--- config.mk ---
export PLATFORM = ihp-sg13g2
export DESIGN_NAME = alu_result_collector
export DESIGN_NICKNAME = d
export VERILOG_FILES = /design/src/rtl/alu_pkg.sv /design/src/rtl/alu_res_fifo.sv /design/src/rtl/alu_result_collector.sv
export SDC_FILE = /design/constraint.sdc
export NUM_CORES = 1
export LEC_CHECK = 0
export ABC_CLOCK_PERIOD_IN_PS = 1600
export BUFFER_PORTS_ARGS = -buffer_cell sg13g2_buf_2
export CAP_MARGIN = 20
export CORE_MARGIN = 22
export CORE_UTILIZATION = 40
export CTS_BUF_LIST = sg13g2_buf_8
export DETAILED_ROUTE_END_ITERATION = 10
export PLACE_DENSITY = 0.61
export SYNTH_ARGS = -nofsm -noshare
export SYNTH_HDL_FRONTEND = slang
export SYNTH_SLANG_ARGS = --single-unit
--- constraint.sdc ---
create_clock -name CLK -period 1.6 [get_ports CLK]
set_clock_uncertainty 0.1 [all_clocks]
set_input_delay 0 -clock CLK [delete_from_list [all_inputs] [get_ports CLK]]
set_output_delay 0 -clock CLK [all_outputs]
set_load 0.02 [all_outputs]
--- src/rtl/alu_pkg.sv ---
// ---------------------------------------------------------------------------
// alu_pkg
// Shared definitions for the ALU result path.
//   res_src_e      : encoding of the result source carried alongside each entry
//   CMP_OUT_WIDTH  : width of the compare unit result
//   DROP_CNT_WIDTH : width of the saturating lost-result counter
//   even_parity()  : parity bit that makes the total number of ones even
// ---------------------------------------------------------------------------
package alu_pkg;

  typedef enum logic [1:0] {
    SRC_ARITH = 2'b00,
    SRC_LOGIC = 2'b01,
    SRC_CMP   = 2'b10,
    SRC_SHIFT = 2'b11
  } res_src_e;

  localparam int CMP_OUT_WIDTH  = 3;
  localparam int DROP_CNT_WIDTH = 8;

  // Even parity over a 64-bit-or-narrower vector (callers zero-extend).
  function automatic logic even_parity(input logic [63:0] v);
    return ^v;
  endfunction

endpackage

--- src/rtl/alu_res_fifo.sv ---
// ---------------------------------------------------------------------------
// alu_res_fifo
// Generic synchronous first-word-fall-through FIFO.
//   clk_i    : clock, rising edge
//   rst_i    : asynchronous active-high reset (empties the FIFO)
//   push_i   : write request; accepted when not full, or when full and a pop
//              happens on the same edge
//   wdata_i  : write data
//   pop_i    : read request; ignored while empty
//   rdata_o  : head entry, forced to zero while empty
//   valid_o  : FIFO is non-empty
//   full_o   : FIFO holds DEPTH entries
// DEPTH must be a power of two (>= 2) so the pointers wrap naturally.
// ---------------------------------------------------------------------------
module alu_res_fifo #(
  parameter int WIDTH = 8,
  parameter int DEPTH = 4
) (
  input  logic             clk_i,
  input  logic             rst_i,
  input  logic             push_i,
  input  logic [WIDTH-1:0] wdata_i,
  input  logic             pop_i,
  output logic [WIDTH-1:0] rdata_o,
  output logic             valid_o,
  output logic             full_o
);

  localparam int PTR_W = (DEPTH > 1) ? $clog2(DEPTH) : 1;
  localparam int CNT_W = $clog2(DEPTH + 1);

  logic [WIDTH-1:0] mem_q [DEPTH];
  logic [PTR_W-1:0] wr_ptr_q, wr_ptr_d;
  logic [PTR_W-1:0] rd_ptr_q, rd_ptr_d;
  logic [CNT_W-1:0] count_q, count_d;
  logic             empty, full, do_push, do_pop;

  assign empty   = (count_q == '0);
  assign full    = (count_q == CNT_W'(DEPTH));
  assign do_pop  = pop_i && !empty;
  // A full FIFO still accepts a write when the head leaves on the same edge.
  assign do_push = push_i && (!full || do_pop);

  always_comb begin
    wr_ptr_d = wr_ptr_q;
    rd_ptr_d = rd_ptr_q;
    count_d  = count_q;
    if (do_push) wr_ptr_d = wr_ptr_q + PTR_W'(1);
    if (do_pop)  rd_ptr_d = rd_ptr_q + PTR_W'(1);
    case ({do_push, do_pop})
      2'b10:   count_d = count_q + CNT_W'(1);
      2'b01:   count_d = count_q - CNT_W'(1);
      default: count_d = count_q;
    endcase
  end

  always_ff @(posedge clk_i or posedge rst_i) begin
    if (rst_i) begin
      wr_ptr_q <= '0;
      rd_ptr_q <= '0;
      count_q  <= '0;
    end else begin
      wr_ptr_q <= wr_ptr_d;
      rd_ptr_q <= rd_ptr_d;
      count_q  <= count_d;
    end
  end

  // Storage needs no reset: the head is masked while the FIFO is empty.
  always_ff @(posedge clk_i) begin
    if (do_push) mem_q[wr_ptr_q] <= wdata_i;
  end

  assign rdata_o = empty ? '0 : mem_q[rd_ptr_q];
  assign valid_o = !empty;
  assign full_o  = full;

endmodule

--- src/rtl/alu_result_collector.sv ---
// ---------------------------------------------------------------------------
// alu_result_collector
// Collects results from the arith/logic/shift/compare units into a FWFT FIFO.
//   CLK, RST              : clock and asynchronous active-high reset
//   Arith_OUT/Carry_OUT/Arith_Flag : arithmetic result, carry, valid
//   Logic_OUT/Logic_Flag  : logic result, valid
//   Shift_OUT/Shift_Flag  : shift result, valid
//   CMP_OUT/CMP_Flag      : compare result, valid
//   RES_DATA/RES_CARRY/RES_SRC : head entry (zero while empty)
//   RES_VALID/RES_READY   : valid/ready handshake. The head is transferred on
//                           every rising edge where both are high; the head
//                           holds steady while valid is high and ready is low.
//   FULL                  : FIFO holds DEPTH entries
//   DROP_CNT              : saturating count of results lost to a full FIFO
//   MULTI_ERR             : one-cycle pulse after an edge that saw >1 flag
//   RES_PARITY            : even parity of the head entry, only when the
//                           ALU_RESULT_PARITY_EN macro is defined
// ---------------------------------------------------------------------------
module alu_result_collector
  import alu_pkg::*;
#(
  parameter int OP_DATA_WIDTH = 16,
  parameter int DEPTH         = 4
) (
  input  logic                         CLK,
  input  logic                         RST,
  input  logic [2*OP_DATA_WIDTH-1:0]   Arith_OUT,
  input  logic                         Carry_OUT,
  input  logic                         Arith_Flag,
  input  logic [OP_DATA_WIDTH-1:0]     Logic_OUT,
  input  logic                         Logic_Flag,
  input  logic [OP_DATA_WIDTH-1:0]     Shift_OUT,
  input  logic                         Shift_Flag,
  input  logic [CMP_OUT_WIDTH-1:0]     CMP_OUT,
  input  logic                         CMP_Flag,
  output logic [2*OP_DATA_WIDTH-1:0]   RES_DATA,
  output logic                         RES_CARRY,
  output logic [1:0]                   RES_SRC,
  output logic                         RES_VALID,
  input  logic                         RES_READY,
  output logic                         FULL,
  output logic [DROP_CNT_WIDTH-1:0]    DROP_CNT,
  output logic                         MULTI_ERR
`ifdef ALU_RESULT_PARITY_EN
  ,
  output logic                         RES_PARITY
`endif
);

  localparam int RES_W  = 2 * OP_DATA_WIDTH;
  localparam int BASE_W = RES_W + 3;        // {carry, src, data}
`ifdef ALU_RESULT_PARITY_EN
  localparam int ENTRY_W = BASE_W + 1;      // parity kept in the MSB
`else
  localparam int ENTRY_W = BASE_W;
`endif

  logic [3:0]               flag_vec;
  logic [2:0]               n_flags;
  logic                     one_flag, multi_flag;
  logic [RES_W-1:0]         fmt_data;
  res_src_e                 fmt_src;
  logic                     fmt_carry;
  logic [BASE_W-1:0]        fmt_base;
  logic [ENTRY_W-1:0]       push_entry, head_entry;
  logic                     pop, drop;
  logic [DROP_CNT_WIDTH-1:0] drop_cnt_q, drop_cnt_d;
  logic                     multi_err_q, multi_err_d;

  assign flag_vec   = {Arith_Flag, Logic_Flag, CMP_Flag, Shift_Flag};
  assign n_flags    = 3'($countones(flag_vec));
  assign one_flag   = (n_flags == 3'd1);
  assign multi_flag = (n_flags > 3'd1);

  always_comb begin
    fmt_data  = '0;
    fmt_src   = SRC_ARITH;
    fmt_carry = 1'b0;
    if (Arith_Flag) begin
      fmt_data  = Arith_OUT;
      fmt_carry = Carry_OUT;
    end else if (Logic_Flag) begin
      fmt_data  = RES_W'(Logic_OUT);
      fmt_src   = SRC_LOGIC;
    end else if (CMP_Flag) begin
      fmt_data  = RES_W'(CMP_OUT);
      fmt_src   = SRC_CMP;
    end else if (Shift_Flag) begin
      fmt_data  = RES_W'(Shift_OUT);
      fmt_src   = SRC_SHIFT;
    end
  end

  assign fmt_base = {fmt_carry, fmt_src, fmt_data};
`ifdef ALU_RESULT_PARITY_EN
  assign push_entry = {even_parity(64'(fmt_base)), fmt_base};
`else
  assign push_entry = fmt_base;
`endif

  assign pop  = RES_VALID && RES_READY;
  // A single offered result is lost only when the FIFO cannot make room.
  assign drop = one_flag && FULL && !pop;

  always_comb begin
    drop_cnt_d  = drop_cnt_q;
    multi_err_d = multi_flag;
    if (drop && (drop_cnt_q != '1)) drop_cnt_d = drop_cnt_q + DROP_CNT_WIDTH'(1);
  end

  always_ff @(posedge CLK or posedge RST) begin
    if (RST) begin
      drop_cnt_q  <= '0;
      multi_err_q <= 1'b0;
    end else begin
      drop_cnt_q  <= drop_cnt_d;
      multi_err_q <= multi_err_d;
    end
  end

  alu_res_fifo #(
    .WIDTH (ENTRY_W),
    .DEPTH (DEPTH)
  ) u_fifo (
    .clk_i   (CLK),
    .rst_i   (RST),
    .push_i  (one_flag),
    .wdata_i (push_entry),
    .pop_i   (RES_READY),
    .rdata_o (head_entry),
    .valid_o (RES_VALID),
    .full_o  (FULL)
  );

  assign RES_DATA  = head_entry[RES_W-1:0];
  assign RES_SRC   = head_entry[RES_W+1:RES_W];
  assign RES_CARRY = head_entry[RES_W+2];
`ifdef ALU_RESULT_PARITY_EN
  assign RES_PARITY = head_entry[ENTRY_W-1];
`endif
  assign DROP_CNT  = drop_cnt_q;
  assign MULTI_ERR = multi_err_q;

endmodule
==> impl_metrics.json, run 1 <==
{
  "overflow": 0,
  "synth_top_area_cell": "dfrbpq_1",
  "max_stage_delay_ns": 0.43,
  "synth_seq_cells": 156,
  "min_path_cells": 5,
  "synth.most_common_cell": "dfrbpq_1",
  "cp.arrival_ns": 1.60,
  "rows": 49,
  "gr-usage-all-layers_pct": 6.89,
  "period_share_pct": 94.8,
  "clk_latency_ns": 0.30,
  "cp_max_fo": 8,
  "ir_drop_v": 0.00613,
  "grt_pass1_wl_um": 42400,
  "crit_path_top_delay_cell": "dlygate4sd3_1",
  "nNetsFinal": 1024,
  "post-place-ws_ns": 0.0531,
  "path_cells": "dlygate4sd3_1 -> buf_2 -> nor2b_2 -> buf_1 -> and2_2 -> nand2_1 -> nand2_1 -> dlygate4sd3_1 -> mux2_1",
  "setup.reg_to_reg.worst_slack_ns": 0.14,
  "startpoint_type": "input port",
  "cts.clk_slew.worst_paths_ns": 0.02,
  "timing.fmax_mhz": 659,
  "clock-sinks": 156,
  "syn_to_final_growth_pct": 28.3,
  "maxCapViolations": 0,
  "diodes": 0,
  "ys_seq_area_share_pct": 53.8,
  "slew_violations": 0,
  "yosys-top-cells-count": "dfrbpq_1, mux2_1, nor2b_1",
  "drv_fanout": 1,
  "wl_per_cell_um": 28.8,
  "root_buffer": "buf_8",
  "synthCells": 564,
  "dieArea_um2": 54000,
  "dr.pass1.iters": 4,
  "num_io_pins": 121,
  "cts_buffers": 49,
  "synth_ff_type": "dfrbpq_1",
  "fin_ws_ns": 0.0831,
  "routabilityCongestion": 0.538,
  "dieHeight_um": 232,
  "crit_type": "in2reg",
  "tapCellCount": 0,
  "antenna_found_initial": 0,
  "holdCritStartpoint": "Logic_OUT[0]",
  "totalWireLength_um": 27400,
  "grt_pass1_vias": 5940,
  "drt-vias-per-instance": 5.60,
  "final_layout_size_suffix_gt1_share_pct": 22.0,
  "ys_warn_count": 1,
  "holdCritPathClass": "in2reg",
  "tns_ns": 0,
  "core_um2": 34900,
  "drt_iter0_markers": 210,
  "start_util_pct": 40.7,
  "power_density_nw_per_um2": 893,
  "synth_top_area_share_pct": 53.8,
  "violations": "max-fanout violations",
  "h-tree-depth": 5,
  "grt_setup_unrepaired": "no",
  "avgSynthCellArea_um2": 25.2,
  "crit_required_ns": 1.68,
  "grt_start_max_net_pins": 17,
  "hold_end": "u_fifo.mem_q[2][0]$_DFFE_PP_",
  "crit_path_end_kind": "register",
  "hold_viol": 0,
  "r2r_start": "u_fifo.count_q[2]$_DFFE_PP0P_",
  "syn_area_um2": 14200,
  "cts_tree": "built",
  "num_vias": 5325,
  "rr_worst_depth": 8,
  "finalCriticalPeriod_ns": 1.52,
  "status": "complete, but fails checks",
  "detail-route-antenna-nets": 0,
  "fillers": 1882,
  "crit_buf_inv": 4,
  "p_leak_nw": 1180,
  "path_delay_family": "buffers and inverters",
  "die_x_um": 232,
  "final-setup-viol-count": 0,
  "worst_pin_slew_ns": 0.322,
  "clock_path_buffers": 3,
  "slew_headroom_pct": 87.2,
  "post-route-drc-count": 0,
  "ys_types": 32,
  "hpwlAfterDp_um": 20400,
  "io_buffers": 120,
  "ys_top_cells_by_area": "dfrbpq_1, mux2_1, mux4_1",
  "rr_endpoint": "u_fifo.mem_q[1][9]$_DFFE_PP_"
}
==> per-layer routing <==
layer	GRT usage [%]	part of all wire, %	wire, um	vias up
Metal1	-	-	-	2824
Metal2	17.4	55	15100	2415
Metal3	10.8	43	11800	86
Metal4	0.0892	1.9	518	0
Metal5	0	0	0	-
==> placed cells by master, fill, tap and decap left out, drive strengths merged, types with 8 or more instances in the layout <==
master	netlist	layout
buf	45	233
and2	20	20
dfrbpq	156	156
nor2b	45	45
a22oi	16	16
nor2	9	9
tiehi	1	140
dlygate4sd3	0	56
inv	7	11
nand3	9	9
xnor2	8	8
mux2	141	141
nand2	34	34
mux4	35	35
==> per-stage QoR <==
step	hold WS (ns)	area, um^2	total power [mW]	cells	util, %
6_report	0.0258	18200	16.3	951	52.3
5_1_grt	0.0182	18200	17.0	951	52.3
4_1_cts	0.00939	18200	16.4	949	52.1
3_5_place_dp	0.147	16100	12.8	840	46.1
3_3_place_gp	0.145	16100	12.7	840	46.1
2_1_floorplan	0.0224	15200	11.5	703	-
==> area by class of cell <==
type	instances	area (um^2)	share of cell area, %
Sequential cell	156	7640	42.0
Tie cell	140	1020	5.58
Inverter	7	38.1	0.209
Multi-Input combinational cell	355	5640	30.9
Timing Repair Buffer	240	2700	14.8
Clock buffer	49	1160	6.35
Clock inverter	4	21.8	0.120
==> sequential cells by signal (all words and copies together), names as in the netlist <==
name and cells:
DROP_CNT 8, MULTI_ERR 1, u_fifo.count_q 3, u_fifo.mem_q 140
u_fifo.rd_ptr_q 2, u_fifo.wr_ptr_q 2
==> cell families after synthesis <==
| logic type | count (synthesis) | share of synthesized area, % |
|---|---|---|
| mux | 176 | 27.5 |
| buf+inv | 52 | 6.47 |
| simple gates | 134 | 8.35 |
| flops | 156 | 53.8 |
| other cells | 1 | 0.0511 |
| compound gates | 34 | 2.68 |
| xor+xnor | 11 | 1.12 |
==> how the worst max path moves through the flow <==
| stage | startpoint | endpoint | cells after the start |
|---|---|---|---|
| after global routing | u_fifo.count_q[0]$_DFFE_PP0P_ | RES_DATA[4] | 6 |
| after floorplan | u_fifo.count_q[2]$_DFFE_PP0P_ | u_fifo.mem_q[2][10]$_DFFE_PP_ | 9 |
| after global placement | u_fifo.count_q[2]$_DFFE_PP0P_ | u_fifo.mem_q[3][2]$_DFFE_PP_ | 6 |
| after CTS | Shift_Flag | u_fifo.mem_q[3][3]$_DFFE_PP_ | 8 |
| after detailed placement | CMP_Flag | u_fifo.mem_q[3][3]$_DFFE_PP_ | 7 |
| final | Shift_Flag | u_fifo.mem_q[3][5]$_DFFE_PP_ | 9 |
==> power by group <==
part	total (mW)	internal, mW	switching (mW)
combinational	4.72	2.90	1.82
clock	3.42	2.25	1.18
sequential	8.11	7.52	0.594
==> worst min-delay path, stage by stage <==
cell and delay (ns):
buf_2 0.06, nor2b_1 0.05, nor3_1 0.04, a21o_1 0.12, mux2_1 0.12
==> timing repair <==
| item | in CTS | in global routing |
|---|---|---|
| setup buffers | 0 | 2 |
| endpoints found under the hold margin | 140 | 0 |
| gates resized for setup | 1 | 5 |
| pin swaps | 0 | 2 |
| hold buffers | 56 | 0 |
| setup endpoints to repair | 31 | 59 |
(Power assumes the default switching activity.)
==> run 2: changes to the inputs <==
ABC_AREA = 1   (was default)
TNS_END_PERCENT = 50   (was default)
==> run 2 against run 1 <==
Final area increased by 3.7%. Non-clock buffer count up 61. Final cell count increased by 40%. Via count up 31%. The run still ends with max-fanout violations unresolved. Sequential power shrank 2%. Worst setup slack improved by 0.037 ns. Routed wire length increased by 11%. Hold slack lost 0.011 ns.
==> impl_metrics.json, run 2 <==
{
  "syn_area_um2": 14400,
  "ys_warn_count": 1,
  "synth.area.mux_share_pct": 0,
  "dr.pass1.iters": 4,
  "gr-usage-all-layers_pct": 7.47,
  "dp.cells": 1203,
  "diodes": 0,
  "rr_worst_depth": 10,
  "clock_path_buffers": 3,
  "hpwlAfterDp_um": 22500,
  "synth_top_area_cell": "dfrbpq_1",
  "synth_top_area_share_pct": 52.9,
  "hold_viol": 0,
  "max_stage_delay_ns": 0.19,
  "regMostFlops": "u_fifo.mem_q",
  "maxCapViolations": 0,
  "path_delay_family": "simple AND/OR/NAND/NOR gates",
  "synth_seq_cells": 156,
  "detail-route-antenna-nets": 0,
  "tapCellCount": 0,
  "crit_buf_inv": 3,
  "cts_buffers": 49,
  "grt_pass1_vias": 7342,
  "synthCells": 905,
  "startpoint_type": "register",
  "slew_violations": 0,
  "post-route-drc-count": 0,
  "layout.cells.most_common": "o21ai_1",
  "start_util_pct": 40.3,
  "min_path_cells": 4,
  "dieArea_um2": 54800,
  "totalWireLength_um": 30400,
  "period_share_pct": 92.5,
  "largest_reg_flops": 140,
  "avgSynthCellArea_um2": 16.0,
  "finalCriticalPeriod_ns": 1.48,
  "core_um2": 35800,
  "wl_per_cell_um": 22.8,
  "r2r_start": "u_fifo.count_q[0]$_DFFE_PP0P_",
  "holdCritStartpoint": "Logic_Flag",
  "ir_drop_v": 0.0105,
  "io_buffers": 120,
  "clk_latency_ns": 0.30,
  "overflow": 0,
  "drv_fanout": 1,
  "synth.most_common_cell": "o21ai_1",
  "synth_comb_area_leader": "simple AND/OR/NAND/NOR gates",
  "final_layout_size_suffix_gt1_share_pct": 17.6,
  "tns_ns": 0,
  "synth_ff_type": "dfrbpq_1",
  "crit_path_end_kind": "register",
  "synthSimpleGateAreaFrac_pct": 19.0,
  "root_buffer": "buf_8",
  "synthXorXnorAreaFrac_pct": 1.21,
  "final-setup-viol-count": 0,
  "cts_tree": "built",
  "power_density_nw_per_um2": 869,
  "cts.clk_slew.worst_paths_ns": 0.03,
  "syn_to_final_growth_pct": 30.8,
  "cp_max_fo": 8,
  "nNetsFinal": 1405,
  "dieHeight_um": 234,
  "ys_top_cells_by_area": "dfrbpq_1, o21ai_1, nand2_1",
  "violations": "max-fanout violations",
  "antenna_found_initial": 0,
  "drt_iter0_markers": 256,
  "rr_endpoint": "u_fifo.mem_q[2][27]$_DFFE_PP_",
  "rows": 50,
  "drt-vias-per-instance": 5.25,
  "place_area_um2": 16400,
  "fillers": 2088,
  "fin_ws_ns": 0.120,
  "path_cells": "nor2_1 -> inv_2 -> nor2_1 -> nand2_2 -> nand3_1 -> nor2_2 -> nand2_2 -> buf_4 -> buf_1 -> o21ai_1",
  "h-tree-depth": 5,
  "num_vias": 6998,
  "holdCritPathClass": "in2reg",
  "final_cell_area_um2": 18900,
  "synth_compound_area_share_pct": 18.1,
  "final_cells": 1332,
  "crit_path_top_delay_cell": "dfrbpq_1",
  "clock-sinks": 156,
  "crit_type": "reg2reg",
  "grt_pass1_wl_um": 48000,
  "timing.fmax_mhz": 676,
  "layout_common_cells": "o21ai_1, nand2_1, buf_2",
  "worst_pin_slew_ns": 0.406,
  "yosys-top-cells-count": "o21ai_1, nand2_1, dfrbpq_1",
  "crit_required_ns": 1.67,
  "die_x_um": 234,
  "status": "complete, but fails checks",
  "setup.reg_to_reg.worst_slack_ns": 0.12,
  "hold_end": "u_fifo.mem_q[1][33]$_DFFE_PP_",
  "post-place-ws_ns": 0.0349,
  "ys_seq_area_share_pct": 52.9,
  "num_io_pins": 121,
  "ys_types": 28,
  "slew_headroom_pct": 83.8,
  "routabilityCongestion": 0.556,
  "p_leak_nw": 1170,
  "grt_start_max_net_pins": 17,
  "cp.arrival_ns": 1.55
}
-- run 2: report_power, final --
| group | switching, mW | total, mW | internal, mW |
|---|---|---|---|
| clock network | 1.21 | 3.46 | 2.25 |
| logic | 2.91 | 5.00 | 2.09 |
| registers | 0.522 | 7.95 | 7.43 |
| total | 4.64 | 16.4 | 11.8 |
-- run 2: logic make-up after synthesis --
family / count (synthesis)
flops: 156
buf+inv: 121
simple gates: 338
compound gates: 277
xor+xnor: 12
other cells: 1
-- run 2: metal layers --
metal,track usage (%),vias up,wire length [um]
Metal1,-,3848,-
Metal2,17.4,3093,16000
Metal3,12.9,57,14200
Metal4,0,0,210
Metal5,0,-,0
-- run 2: layout make-up --
| type | instances | area (um^2) | share of cell area, % |
|---|---|---|---|
| clock buffer | 49 | 1160 | 6.12 |
| clock inverter | 4 | 21.8 | 0.115 |
| inverter | 55 | 305 | 1.61 |
| multi-input combinational | 627 | 5550 | 29.4 |
| sequential | 156 | 7640 | 40.5 |
| tie | 140 | 1020 | 5.38 |
| timing repair buffer | 301 | 3190 | 16.9 |
-- run 2: worst register-to-register path, stage by stage, from the launching register on --
cell	delay [ns]
dfrbpq_1	0.19
nor2_1	0.06
inv_2	0.05
nor2_1	0.06
nand2_2	0.05
nand3_1	0.17
nor2_2	0.13
nand2_2	0.12
buf_4	0.13
buf_1	0.14
o21ai_1	0.12
-- run 2: how the worst max path moves through the flow --
| stage | start | end | depth (start not counted) |
|---|---|---|---|
| final | u_fifo.count_q[0]$_DFFE_PP0P_ | u_fifo.mem_q[2][27]$_DFFE_PP_ | 10 |
| after global routing | u_fifo.count_q[0]$_DFFE_PP0P_ | u_fifo.mem_q[1][21]$_DFFE_PP_ | 12 |
| after CTS | u_fifo.count_q[0]$_DFFE_PP0P_ | u_fifo.mem_q[1][12]$_DFFE_PP_ | 10 |
| after detailed placement | u_fifo.count_q[0]$_DFFE_PP0P_ | u_fifo.mem_q[1][12]$_DFFE_PP_ | 10 |
| after global placement | u_fifo.count_q[0]$_DFFE_PP0P_ | u_fifo.mem_q[0][14]$_DFFE_PP_ | 11 |
| after floorplan | u_fifo.count_q[0]$_DFFE_PP0P_ | u_fifo.mem_q[3][32]$_DFFE_PP_ | 11 |
-- run 2: timing repair --
item | in CTS | in global routing
hold buffers | 71 | 0
setup buffers | 0 | 6
setup endpoints to repair | 16 | 144
gates resized for setup | 5 | 30
pin swaps | 0 | 7
endpoints found under the hold margin | 141 | 0
-- run 2: per-stage QoR --
stage / hold slack (ns) / util, % / power [mW]
after floorplan: 0.0497 / - / 11.2
after global placement: 0.148 / 45.8 / 12.8
after detailed placement: 0.143 / 45.8 / 12.9
after CTS: 0.00478 / 52.4 / 16.5
after global routing: 0.0186 / 52.7 / 17.4
final: 0.0152 / 52.7 / 16.4
==> run 3: changes to the inputs <==
PLACE_DENSITY = default   (was 0.61)
PLACE_DENSITY_LB_ADDON = 0.12   (was default)
==> run 3 against run 2 <==
The run still ends with max-fanout violations unresolved. First-iteration DRC count decreased by 21%. Sequential power about the same. Worst setup slack got worse by 0.035 ns. Sequential share of layout area decreased by 0.085 points. Non-clock buffer count unchanged. Final area increased by 0.21%. Core utilization increased by 0.11 points. Largest cell class unchanged. Count of clock-buffer cells in the layout unchanged. Register-to-register slack about the same. Routed wire length decreased by 1.4%. Critical endpoint is now u_fifo.mem_q[2][21]$_DFFE_PP_. Highest routed layer unchanged. Largest power group unchanged.
==> impl_metrics.json, run 3 (synthesized netlist as in run 2, its figures left out) <==
{
  "grt.busiest_layer": "Metal2",
  "maxCapViolations": 0,
  "clkPwrFrac_pct": 20.9,
  "antenna_found_initial": 0,
  "grt_start_max_net_pins": 17,
  "dieHeight_um": 234,
  "worst_pin_slew_ns": 0.370,
  "post-route-drc-count": 0,
  "crit_required_ns": 1.67,
  "crit_path_end_kind": "register",
  "cp_max_fo": 8,
  "grt_pass1_vias": 7480,
  "die_x_um": 234,
  "final_cells": 1332,
  "holdCritPathClass": "in2reg",
  "totalWireLength_um": 30000,
  "power_mw": 16.5,
  "regMostFlops": "u_fifo.mem_q",
  "num_io_pins": 121,
  "ir_drop_v": 0.0157,
  "hpwlAfterDp_um": 22800,
  "core_um2": 35800,
  "num_vias": 6948,
  "p_int_mw": 11.9,
  "clock_path_buffers": 3,
  "layout_common_cells": "o21ai_1, nand2_1, buf_2",
  "nNetsFinal": 1405,
  "violations": "max-fanout violations",
  "slew_headroom_pct": 85.2,
  "tapCellCount": 0,
  "hold_viol": 0,
  "drt_iter0_markers": 203,
  "cts_buffers": 49,
  "cp.arrival_ns": 1.59,
  "root_buffer": "buf_8",
  "rows": 50,
  "globalRoutemetal2Util_pct": 17.0,
  "start_util_pct": 40.3,
  "status": "complete, but fails checks",
  "routabilityCongestion": 0.543,
  "seqPwrFrac_pct": 48.3,
  "power_density_nw_per_um2": 870,
  "switchingPower_mw": 4.60,
  "io_buffers": 120,
  "drt-vias-per-instance": 5.22,
  "overflow": 0,
  "slew_violations": 0,
  "p_leak_nw": 1160,
  "final-setup-viol-count": 0,
  "grt_use_metal4_pct": 0,
  "p_sw_share_pct": 28.0,
  "crit_type": "in2reg",
  "diodes": 0,
  "syn_to_final_growth_pct": 31.1,
  "clock-sinks": 156,
  "period_share_pct": 94.7,
  "gr-usage-all-layers_pct": 7.31,
  "timing.fmax_mhz": 660,
  "h-tree-depth": 5,
  "final_layout_size_suffix_gt1_share_pct": 18.2,
  "dp.cells": 1215,
  "cts_tree": "built",
  "grt_pass1_wl_um": 46800,
  "drv_fanout": 1,
  "clk_latency_ns": 0.30,
  "finalCriticalPeriod_ns": 1.52,
  "dr.pass1.iters": 4,
  "wl_per_cell_um": 22.5,
  "place_area_um2": 16600,
  "startpoint_type": "input port",
  "grt_use_metal3_pct": 12.7,
  "grt_setup_unrepaired": "yes",
  "largest_reg_flops": 140,
  "fin_util_pct": 52.8,
  "cts.clk_slew.worst_paths_ns": 0.03,
  "dieArea_um2": 54800,
  "power_frac_comb_pct": 30.8,
  "layout.cells.most_common": "o21ai_1",
  "detail-route-antenna-nets": 0,
  "final_cell_area_um2": 18900
}
-- run 3: cell types whose count changed in the layout (fill, tap and decap cells not counted), sizes merged --
cell	delta
buf	+9
dlygate4sd2	-1
dlygate4sd3	-8
-- run 3: cell type report --
type / instances / area, um^2
Clock buffer: 49 / 1160
Clock inverter: 4 / 21.8
Fill cell: 2105 / 16900
Inverter: 55 / 308
Multi-Input combinational cell: 627 / 5540
Sequential cell: 156 / 7640
Tie cell: 140 / 1020
Timing Repair Buffer: 301 / 3230
-- run 3: power by group through the flow --
stage | registers, mW | clock network [mW] | logic (mW)
after global placement | 7.96 | 0 | 4.95
after floorplan | 7.83 | 0 | 3.33
after global routing | 8.06 | 3.67 | 5.71
final | 7.95 | 3.44 | 5.07
after CTS | 7.95 | 3.49 | 5.14
after detailed placement | 7.98 | 0 | 5.01
-- run 3: critical path: stages --
cell           delay (ns)
dlygate4sd3_1        0.36
buf_2                0.12
xor2_1               0.13
nand2_1              0.06
nand2_1              0.07
nor2_2               0.06
nand3_1              0.16
nor2_2               0.10
nand2_1              0.12
buf_2                0.16
buf_2                0.14
o21ai_1              0.10
-- run 3: what timing repair did --
| action | CTS | global route |
|---|---|---|
| endpoints found under the hold margin | 143 | 0 |
| setup buffers | 0 | 2 |
| pin swaps | 0 | 1 |
| hold buffers | 62 | 0 |
| resized for setup | 2 | 25 |
| endpoints found under the setup margin | 8 | 128 |
-- run 3: worst paths after layout --
path                       slack [ns]                        endpoint                           from  cells past startpoint
max                              0.08   u_fifo.mem_q[2][21]$_DFFE_PP_                     Arith_Flag                     12
max reg2reg                      0.11   u_fifo.mem_q[3][34]$_DFFE_PP_  u_fifo.count_q[0]$_DFFE_PP0P_                     12
min                             0.009    u_fifo.mem_q[1][8]$_DFFE_PP_                   Logic_OUT[8]                      5
min in group asynchronous        0.30         DROP_CNT[7]$_DFFE_PP0P_                            RST                      3
min reg2reg                      0.18   u_fifo.mem_q[1][22]$_DFFE_PP_  u_fifo.mem_q[1][22]$_DFFE_PP_                      2
max in group asynchronous        0.86  u_fifo.rd_ptr_q[1]$_DFFE_PP0P_                            RST                      4
-- run 3: stage by stage --
stage	hold slack (ns)	setup WS, ns	TNS, ns
6_report	0.00902	0.0849	0
5_1_grt	0.0135	-0.0139	-0.0785
4_1_cts	0.000950	0.0119	0
3_5_place_dp	0.148	0.0492	0
3_3_place_gp	0.150	0.139	0
2_1_floorplan	0.0497	0.238	0
-- run 3: layer usage --
metal | vias up | wire (um)
Metal1 | 3842 | -
Metal5 | - | 0
Metal2 | 3054 | 15600
Metal3 | 52 | 14100
Metal4 | 0 | 361
